--- src/rtl/pcg_if.sv ---
// AXI-Stream carrying fetch PCs from the PC generator to the IFU.
// tdata is pcgif_tdata_t: pc in [31:0], pred_taken in [32], reserved bits above.
interface axis_if;
  localparam int unsigned XLEN = 32;

  typedef struct packed {
    logic [30:0]     rsvd;
    logic            pred_taken;
    logic [XLEN-1:0] pc;
  } pcgif_tdata_t;

  logic         tvalid;
  logic         tready;
  pcgif_tdata_t tdata;

  modport m (output tvalid, output tdata, input tready);
  modport s (input tvalid, input tdata, output tready);
endinterface

--- src/rtl/pcg.sv ---
// Program Counter Generator: holds the fetch PC, streams one PC per accepted beat,
// takes backend redirects and flushes the fetch pipe via invalidate.
// Optional direct-mapped BTB enabled by defining PCG_BTB_EN.
module pcg #(
  parameter logic [31:0] RESET_VECTOR = 32'h0,
  parameter int unsigned BTB_ENTRIES  = 16
) (
  input  logic        clk,
  input  logic        rst,
  axis_if.m           pcgif_axis_if,
  input  logic        redirect_valid,
  input  logic [31:0] redirect_pc,
  input  logic        bu_valid,
  input  logic [31:0] bu_pc,
  input  logic [31:0] bu_target,
  input  logic        bu_taken,
  output logic        invalidate
);
  localparam int unsigned XLEN = 32;

  typedef enum logic {StBoot, StRun} state_e;

  state_e            state_q, state_d;
  logic [XLEN-1:0]   pc_q, pc_d;
  logic              tvalid;
  logic              handshake;
  logic              pred_hit;
  logic [XLEN-1:0]   pred_target;

`ifdef PCG_BTB_EN
  localparam int unsigned IdxW = $clog2(BTB_ENTRIES);
  localparam int unsigned TagW = XLEN - 2 - IdxW;

  logic [BTB_ENTRIES-1:0] btb_valid_q;
  logic [BTB_ENTRIES-1:0] btb_taken_q;
  logic [TagW-1:0]        btb_tag_q [BTB_ENTRIES];
  logic [XLEN-3:0]        btb_tgt_q [BTB_ENTRIES];
  logic [IdxW-1:0]        rd_idx, wr_idx;
  logic                   unused_btb_lo;

  assign rd_idx = pc_q[2 +: IdxW];
  assign wr_idx = bu_pc[2 +: IdxW];
  // Low address bits carry no information without the C extension.
  assign unused_btb_lo = ^{bu_pc[1:0], bu_target[1:0]};

  // Valid bits are the only reset BTB state.
  always_ff @(posedge clk) begin
    if (rst) begin
      btb_valid_q <= '0;
    end else if (bu_valid) begin
      btb_valid_q[wr_idx] <= 1'b1;
    end
  end

  // Entry payload write; not reset.
  always_ff @(posedge clk) begin
    if (bu_valid) begin
      btb_tag_q[wr_idx]   <= bu_pc[XLEN-1 -: TagW];
      btb_tgt_q[wr_idx]   <= bu_target[XLEN-1:2];
      btb_taken_q[wr_idx] <= bu_taken;
    end
  end

  // Lookup reads registered contents, so a same-cycle update is seen next cycle.
  always_comb begin
    pred_hit    = btb_valid_q[rd_idx] && (btb_tag_q[rd_idx] == pc_q[XLEN-1 -: TagW]) &&
                  btb_taken_q[rd_idx];
    pred_target = {btb_tgt_q[rd_idx], 2'b00};
  end
`else
  localparam int unsigned unused_btb_entries = BTB_ENTRIES;
  logic unused_bu;

  assign unused_bu = ^{bu_valid, bu_pc, bu_target, bu_taken};

  // Without a BTB every beat falls through to pc + 4.
  always_comb begin
    pred_hit    = 1'b0;
    pred_target = '0;
  end
`endif

  // A redirect withdraws the beat; invalidate flushes the consumer that cycle.
  assign tvalid     = (state_q == StRun) && !redirect_valid;
  assign handshake  = tvalid && pcgif_axis_if.tready;
  assign invalidate = redirect_valid;

  assign pcgif_axis_if.tvalid = tvalid;
  assign pcgif_axis_if.tdata  = {31'd0, pred_hit, pc_q};

  // Next-state and next-PC selection: redirect, then handshake, else hold.
  always_comb begin
    state_d = StRun;
    pc_d    = pc_q;
    if (redirect_valid) begin
      pc_d = {redirect_pc[XLEN-1:2], 2'b00};
    end else if (handshake) begin
      pc_d = pred_hit ? pred_target : pc_q + 32'd4;
    end
  end

  // State and PC registers with synchronous reset.
  always_ff @(posedge clk) begin
    if (rst) begin
      state_q <= StBoot;
      pc_q    <= RESET_VECTOR;
    end else begin
      state_q <= state_d;
      pc_q    <= pc_d;
    end
  end
endmodule

--- src/flat_wrapper.sv ---
// flat-port wrapper written by rule: the top's interface ports become plain ports
module pcg_flat 
#(
  parameter logic [31:0] RESET_VECTOR = 32'h0,
  parameter int unsigned BTB_ENTRIES  = 16
)
  (clk, rst, redirect_valid, redirect_pc, bu_valid, bu_pc, bu_target, bu_taken, invalidate, pcgif_axis_if_tvalid, pcgif_axis_if_tdata, pcgif_axis_if_tready);
  axis_if pcgif_axis_if_i ();
  input  logic clk;
  input  logic rst;
  input  logic redirect_valid;
  input  logic [31:0] redirect_pc;
  input  logic bu_valid;
  input  logic [31:0] bu_pc;
  input  logic [31:0] bu_target;
  input  logic bu_taken;
  output logic invalidate;
  output wire logic [$bits(pcgif_axis_if_i.tvalid)-1:0] pcgif_axis_if_tvalid;
  output wire logic [$bits(pcgif_axis_if_i.tdata)-1:0] pcgif_axis_if_tdata;
  input wire logic [$bits(pcgif_axis_if_i.tready)-1:0] pcgif_axis_if_tready;
  assign pcgif_axis_if_tvalid = pcgif_axis_if_i.tvalid;
  assign pcgif_axis_if_tdata = pcgif_axis_if_i.tdata;
  assign pcgif_axis_if_i.tready = pcgif_axis_if_tready;
  pcg #(.RESET_VECTOR(RESET_VECTOR), .BTB_ENTRIES(BTB_ENTRIES)) u_core (.clk(clk), .rst(rst), .pcgif_axis_if(pcgif_axis_if_i), .redirect_valid(redirect_valid), .redirect_pc(redirect_pc), .bu_valid(bu_valid), .bu_pc(bu_pc), .bu_target(bu_target), .bu_taken(bu_taken), .invalidate(invalidate));
endmodule
--- config.mk ---
export PLATFORM = asap7
export DESIGN_NAME = pcg_flat
export DESIGN_NICKNAME = d
export VERILOG_FILES = /design/src/rtl/pcg_if.sv /design/src/rtl/pcg.sv /design/src/flat_wrapper.sv
export SDC_FILE = /design/constraint.sdc
export NUM_CORES = 1
export LEC_CHECK = 0
export BUFFER_PORTS_ARGS = -buffer_cell BUFx2_ASAP7_75t_R
export CAP_MARGIN = 20
export CORE_UTILIZATION = 45
export CORNER = TC
export CTS_BUF_LIST = BUFx8_ASAP7_75t_R
export DETAILED_ROUTE_END_ITERATION = 16
export GPL_TIMING_DRIVEN = 0
export PLACE_DENSITY_LB_ADDON = 0.15
export SLEW_MARGIN = 20
export SYNTH_ARGS = -nofsm -noshare
export SYNTH_HDL_FRONTEND = slang
export SYNTH_SLANG_ARGS = --single-unit
--- constraint.sdc ---
# times in ps, capacitances in fF
create_clock -name clk -period 352 [get_ports clk]
set_input_delay 17.6 -clock clk [delete_from_list [all_inputs] [get_ports clk]]
set_output_delay 17.6 -clock clk [all_outputs]
set_load 0.5 [all_outputs]
==> qor.csv, run 1 <==
metric,value,unit
crit start category,register,
Syn Area/Cell,0.1110,um^2
die span in x,10.44,um
worst hold path type,input pin to register,
core area,67.80,um^2
Setup Crit Path Kind,register to register,
"Clk pin slew, worst setup/hold paths",14,ps
M4 wire length,83,um
Vias,2846,
pins over their slew limit,0,
fin worst setup slack,25.76,ps
setup TNS,0,ps
drt total wl,786,um
post-synthesis register bit count,31,
clock latency on the worst-skew pair,47,ps
CP endpoint kind,register,
Gate power share,23.1,%
most common cell in the synthesized netlist,BUFx2,
Fmax,3065,MHz
clk sink count,31,
Synth Cell Area,32.08,um^2
Final Setup Violations,0,
Gate Count Post-Synth,289,
most frequent cells after synthesis,"BUFx2, INVx1, DFFHQNx1",
status,"complete, no violations",
Root Driver,BUFx8,
reg2reg path depth,8,
GRT Residual Overflow,0,
worst rel slew slack,76.85,%
crit-path max FO,10,
Routed wire per std cell,1.701,um
DP HPWL,613.1,um
top cell type by total area after synthesis,DFFHQNx1,
DRC viols,0,
clock power share,32.7,%
Switching Power,0.07254,mW
Antenna diodes,0,
# Post-CTS Setup Buffers,0,
Fin Clk Skew,2.012,ps
Max clock buf depth,2,
Final Non-Filler Cells,462,
DR iter-0 viols,45,
"Cell Area, Placed",39.93,um^2
Die Area,109.0,um^2
share of the synthesized area in the top cell type,28.18,%
placed insts,446,
fraction of registers with async set or reset after synthesis,0,%
Leakage,36.65,nW
power density over the cells,6471,nW/um^2
I/O Pins,168,
Place WS,44.64,ps
Yosys cell types,26,
Crit path required time,388,ps
Die H,10.44,um
NumNets Final,503,
Starting Density,47.31,%
overall power,0.2688,mW
H-tree depth,2,
hold depth,2,
Seq pwr share,44.3,%
Worst Path Arrival,362,ps
post-route minimum period,326.2,ps
"Period Utilization, post-route",92.68,%
vias in the first global route,2750,
Switching Fraction,26.99,%
first-pass GRT wire length,1254,um
Resized Gates After CTS,0,
TritonCTS buffer count,5,
Pre-Repair DR Iteration Count,3,
RSZ-0062 raised after global routing,no,
"Top FF cell, synth",DFFHQNx1,
Post-CTS Hold Fix Bufs,8,
synth warn,1,
Via density,6.160,
Hold Fails Final Rpt,0,
Placer Congestion,0.5562,
largest net degree at the start of global routing,11,
CTS tree,built,
port bufs,64,
"Seq/Total Area, Yosys",28.18,%
ANT nets after route,0,
Int Pwr,0.1962,mW
GRT Util Overall,8.843,%
Site Rows,30,
Max VDD drop,2.200,mV
Final Cell Area,41.54,um^2
Worst-Margin Slew,74.09,ps
Area Growth Syn to Fin,29.50,%
Max Cap Violations,0,
Synth area leaders,"DFFHQNx1, BUFx2, OR4x1, AND2x2, AO21x1",
wl on M2,300,um
wire length on M3,354,um
share of layout cells above drive strength 1,42.79,%
# fillers,443,
state kept, by name, summed over array words and instances (netlist names):
register,count
u_core.pc_q,30
u_core.state_q,1
power by group through the flow:
stage / registers, mW / clock network [mW] / logic, mW
after detailed placement: 0.122 / 0 / 0.0601
final: 0.119 / 0.0878 / 0.0620
after global routing: 0.119 / 0.0917 / 0.0656
after global placement: 0.122 / 0 / 0.0597
after CTS: 0.119 / 0.0884 / 0.0618
after floorplan: 0.121 / 0 / 0.0424
layout make-up:
cell class              count  area, um^2  area share (%)
plain buffers              50       3.674           8.845
clock buffers               5      0.8748           2.106
clock inverters             3      0.1458          0.3510
inverters                  36       1.575           3.791
multi-input cells         171       17.74           42.72
flip-flops and latches     31       9.040           21.76
well taps                  60       1.750           4.212
tie cells                  34       1.487           3.580
repair buffers             72       5.249           12.64
metrics by stage:
stage | utilization [%] | hold slack, ps
global placement | 58.90 | 43.02
floorplan | - | 22.83
detailed placement | 58.90 | 41.43
finish | 61.27 | 1.529
CTS | 61.27 | 2.191
global route | 61.27 | 4.151
logic make-up (layout without fill, tap and decap cells):
logic type | Yosys count | count (layout) | synth area share (%)
flip-flops | 31 | 31 | 28.18
other | 1 | 34 | 0.1364
AND/OR/NAND/NOR | 102 | 102 | 29.41
AO/OA/AOI/OAI | 55 | 55 | 18.64
XOR/XNOR | 14 | 14 | 7.273
buffers and inverters | 86 | 166 | 16.36
cell usage in the layout, fill, tap and decap left out, drive strengths merged:
cell type,count
OA211,5
AND3,13
NAND2,10
XNOR2,14
TIELO,34
OAI22,2
OR4,24
AO21,19
AO22,4
AO221,2
NOR2,7
DFFHQN,31
AO32,8
AND4,1
OR5,5
OR2,4
OAI21,5
AND2,19
AOI21,4
BUF,127
INV,39
OA21,6
OR3,19
worst max-delay path, stage by stage, from the launching register on:
cell and delay, ps:
DFFHQNx1 66, OR5x1 48, BUFx3 26, OR3x1 35
BUFx3 30, OR4x1 45, XNOR2x1 24, OAI22x1 16
BUFx2 21
worst paths after layout:
| path | from | endpoint | slack (ps) |
|---|---|---|---|
| worst max-delay path | u_core.pc_q[3] | u_core.pc_q[14] | 26 |
| worst min-delay path | rst | u_core.pc_q[4] | 2 |
| worst max register to register | u_core.pc_q[3] | u_core.pc_q[14] | 26 |
| worst min register to register | u_core.pc_q[31] | u_core.pc_q[31] | 79 |
layer usage:
layer / track usage [%] / share of wire (%) / up-vias
M3: 17.19 / 45 / 201
M6: 0 / 0 / 0
M1: - / - / 1143
M4: 3.268 / 11 / 54
M2: 19.22 / 38 / 1448
M5: 3.551 / 5.9 / 0
M7: 0 / 0 / -
Power figures use the tool's default switching activity.
==> inputs of run 2 (changes only) <==
CELL_PAD_IN_SITES_DETAIL_PLACEMENT = 2   (was default)
CELL_PAD_IN_SITES_GLOBAL_PLACEMENT = 2   (was default)
CORE_UTILIZATION = 24   (was 45)
==> qor.csv, run 2 (synthesis results as in run 1) <==
metric,value,unit
status,finished with violations,
failing checks,hold timing,
clock latency on the worst-skew pair,48,ps
Root Driver,BUFx8,
Max Cap Violations,0,
Post-CTS Hold Fix Bufs,4,
# fillers,838,
Area Growth Syn to Fin,31.55,%
register area,9.040,um^2
Worst Path Arrival,353,ps
Max stage delay on crit path,66,ps
Fin Clk Skew,2.175,ps
crit-path cells,"OR5x1, BUFx3, OR4x1, OR4x1, XNOR2x1, OA211x2",
RSZ-0062 raised after global routing,no,
Largest regs,"u_core.pc_q: 30 flops, u_core.state_q: 1 flops",
CTS tree,built,
share of layout cells above drive strength 1,42.46,%
Starting Density,24.59,%
worst hold path type,input pin to register,
Routed wire per std cell,2.041,um
Max clock buf depth,2,
drt total wl,984,um
crit start category,register,
Die Area,183.9,um^2
Crit path required time,395,ps
H-tree depth,2,
Placer Congestion,0.5476,
overall power,0.2878,mW
Pre-Repair DR Iteration Count,4,
multi-input combinational cell area,17.74,um^2
Setup Crit Path Kind,register to register,
core area,130.4,um^2
Leakage,36.66,nW
Final Non-Filler Cells,482,
Antenna diodes,0,
clk sink count,31,
port bufs,64,
"Clk pin slew, worst setup/hold paths",15,ps
worst rel slew slack,76.33,%
die span in x,13.56,um
ANT nets after route,0,
Max VDD drop,1.870,mV
placed insts,470,
CP endpoint kind,register,
CP max-delay cell,DFFHQNx1,
largest net degree at the start of global routing,11,
"commonest cells after routing, fill and taps aside","BUFx2, INVx1, TIELOx1",
pins over their slew limit,0,
I/O Pins,168,
CP most frequent cell,OR4x1,
NumNets Final,499,
"Cell Area, Placed",40.63,um^2
vias in the first global route,2973,
# Post-CTS Setup Buffers,0,
DP HPWL,770.9,um
WHS,-0.5064,ps
Via density,5.873,
max reg flops,30,
DR iter-0 viols,37,
DRC viols,0,
Hold Fails Final Rpt,3,
GRT Util Overall,6.580,%
"Period Utilization, post-route",87.91,%
Worst-Margin Slew,75.74,ps
GRT Residual Overflow,0,
Site Rows,42,
first-pass GRT wire length,1485,um
Resized Gates After CTS,0,
Final Setup Violations,0,
Vias,2831,
"most common cell after layout, fill and taps aside",BUFx2,
TritonCTS buffer count,5,
Final Cell Area,42.19,um^2
Fmax,3232,MHz
Die H,13.56,um
post-route minimum period,309.4,ps
crit-path max FO,8,
power density over the cells,6822,nW/um^2
Top reg by flops,u_core.pc_q,
setup TNS,0,ps
run 2: final cells by class:
cell class	instances	share of cell area, %
clock inverters	1	0.1037
plain buffers	50	8.708
inverters	36	3.732
clock buffers	7	2.903
flip-flops and latches	31	21.42
multi-input cells	171	42.05
tie cells	34	3.525
repair buffers	68	11.75
well taps	84	5.805
run 2: stage by stage:
step                      setup WS (ps)  util [%]  hold WS (ps)
after global routing              31.55     32.35         1.190
after detailed placement          43.09     31.15         42.32
after floorplan                   61.26         -         22.83
after global placement            43.59     31.15         42.09
final                             42.56     32.35       -0.5064
after CTS                         41.44     32.35         1.103
run 2: metal layers:
metal	up-vias	wire (um)	track usage, %
M1	1135	-	-
M2	1503	390	13.77
M3	137	467	13.34
M4	56	76	2.659
M5	0	48	2.320
M6	0	0	0
M7	-	0	0
run 2: final timing paths:
check | endpoint | slack [ps] | start | cells after the start
max | u_core.pc_q[21] | 43 | u_core.pc_q[3] | 6
min | u_core.pc_q[20] | -0.5 | rst | 2
max reg2reg | u_core.pc_q[21] | 43 | u_core.pc_q[3] | 6
min reg2reg | u_core.pc_q[20] | 77 | u_core.pc_q[20] | 2
run 2: power by group:
group	internal, mW	switching, mW	total, mW
clock	0.0676	0.0393	0.107
sequential	0.111	0.00754	0.119
combinational	0.0343	0.0277	0.0619
total	0.213	0.0745	0.288
run 2: critical path: cells and delay by family (launching register included):
| kind | cells | cell delay [ps] |
|---|---|---|
| flip-flops | 1 | 66 |
| buffers and inverters | 1 | 26 |
| AND/OR/NAND/NOR | 3 | 155 |
| XOR/XNOR | 1 | 23 |
| AO/OA/AOI/OAI | 1 | 31 |
==> inputs of run 3 (changes only) <==
GPL_TIMING_DRIVEN = default   (was 0)
==> qor.csv, run 3 (synthesis results as in run 1) <==
metric,value,unit
wire length on M3,400,um
H-tree depth,2,
Worst-Margin Slew,163.3,ps
setup TNS,0,ps
final design utilization,30.19,%
largest net degree at the start of global routing,24,
wl on M2,359,um
Min-Delay Endpoint,u_core.pc_q[6],
"Clk pin slew, worst setup/hold paths",14,ps
GRT Residual Overflow,0,
min-delay src,rst,
clk sink count,31,
crit-path max FO,11,
core area,130.4,um^2
reg2reg path depth,5,
Fmax,3213,MHz
FF-to-FF setup slack,41,ps
RSZ-0062 raised after global routing,no,
hold depth,2,
DP HPWL,690.8,um
Pre-Repair DR Iteration Count,4,
port bufs,65,
Via density,5.995,
first-pass GRT wire length,1352,um
Die H,13.56,um
worst rel slew slack,48.95,%
R2R Path End,u_core.pc_q[31],
"commonest cells after routing, fill and taps aside","BUFx2, INVx1, TIELOx1",
clock latency on the worst-skew pair,47,ps
post-route minimum period,311.2,ps
Max clock buf depth,2,
placed insts,430,
DR iter-0 viols,46,
Max Cap Violations,0,
Final Setup Violations,0,
Site Rows,42,
# fillers,790,
power density over the cells,7101,nW/um^2
die span in x,13.56,um
Antenna diodes,0,
Area Growth Syn to Fin,22.77,%
"most common cell after layout, fill and taps aside",BUFx2,
crit start category,register,
Max stage delay on crit path,64,ps
Top delay family on crit path,simple AND/OR/NAND/NOR gates,
WP buf/inv,0,
status,"complete, no violations",
CP endpoint kind,register,
Hold Fails Final Rpt,0,
TritonCTS buffer count,5,
M4 wire length,75,um
Fin Clk Skew,1.854,ps
Resized Gates After CTS,0,
worst hold path type,input pin to register,
vias in the first global route,2772,
CP most frequent cell,OR3x1,
pins over their slew limit,0,
CP max-delay cell,DFFHQNx1,
share of layout cells above drive strength 1,36.03,%
Top reg by flops,u_core.pc_q,
GRT Util Overall,5.873,%
Setup Crit Path Kind,register to register,
NumNets Final,459,
max reg flops,30,
DRC viols,0,
Max VDD drop,1.546,mV
Largest regs,"u_core.pc_q: 30 flops, u_core.state_q: 1 flops",
Starting Density,24.59,%
worst r2r src,u_core.pc_q[4],
CTS tree,built,
Root Driver,BUFx8,
ANT nets after route,0,
Die Area,183.9,um^2
Placer Congestion,0.5474,
Crit path required time,394,ps
Leakage,31.93,nW
Routed wire per std cell,2.002,um
Vias,2650,
Worst Path Arrival,354,ps
"Period Utilization, post-route",88.42,%
drt total wl,885,um
Final Non-Filler Cells,442,
crit-path cells,"OR5x1, OR3x1, OR3x1, OR3x1, AO32x1",
I/O Pins,168,
## run 3: area by class of cell
class                      instances  area, um^2  share of cell area, %
tap                               84       2.449                  6.220
sequential                        31       9.040                  22.95
clock buffer                       7       1.225                  3.110
timing repair buffer              78       5.817                  14.77
clock inverter                     1     0.04374                 0.1111
inverter                          36       1.575                  3.999
tie                               34       1.487                  3.776
multi-input combinational        171       17.74                  45.06
## run 3: routing by layer
layer | share of wire [%] | up-vias | global-route usage, %
M4 | 8.5 | 55 | 2.813
M3 | 45 | 135 | 11.43
M6 | 0 | 0 | 0
M1 | - | 1058 | -
M2 | 41 | 1402 | 12.43
M7 | 0 | - | 0
M5 | 5.6 | 0 | 2.113
## run 3: worst max path at each step
stage,start,endpoint,cells after the start,slack (ps)
6_report,u_core.pc_q[4],u_core.pc_q[31],5,41
5_1_grt,u_core.pc_q[4],u_core.pc_q[31],5,28
4_1_cts,u_core.pc_q[4],u_core.pc_q[31],5,37
3_5_place_dp,u_core.pc_q[4],u_core.pc_q[19],6,37
3_3_place_gp,u_core.pc_q[4],u_core.pc_q[19],6,40
2_1_floorplan,u_core.pc_q[3],u_core.pc_q[14],7,61
## run 3: power breakdown
group	leakage, nW	switching, mW	internal (mW)
logic	23.2	0.0256	0.0293
registers	6.99	0.00714	0.111
clock network	1.70	0.0385	0.0676
## run 3: repair_timing
action                                 CTS  global route
setup buffers                            0             0
endpoints found under the hold margin    4             0
hold buffers                             4             0
## run 3: metrics by stage
stage / power [mW] / area, um^2 / hold slack [ps] / worst slack [ps]
5_1_grt: 0.2900 / 39.38 / 0.8437 / 28.11
3_5_place_dp: 0.1766 / 37.82 / 41.63 / 37.08
2_1_floorplan: 0.1630 / 33.52 / 22.83 / 61.26
4_1_cts: 0.2827 / 39.38 / 1.238 / 36.66
3_3_place_gp: 0.1762 / 37.82 / 41.53 / 40.46
6_report: 0.2796 / 39.38 / 0.2673 / 40.76
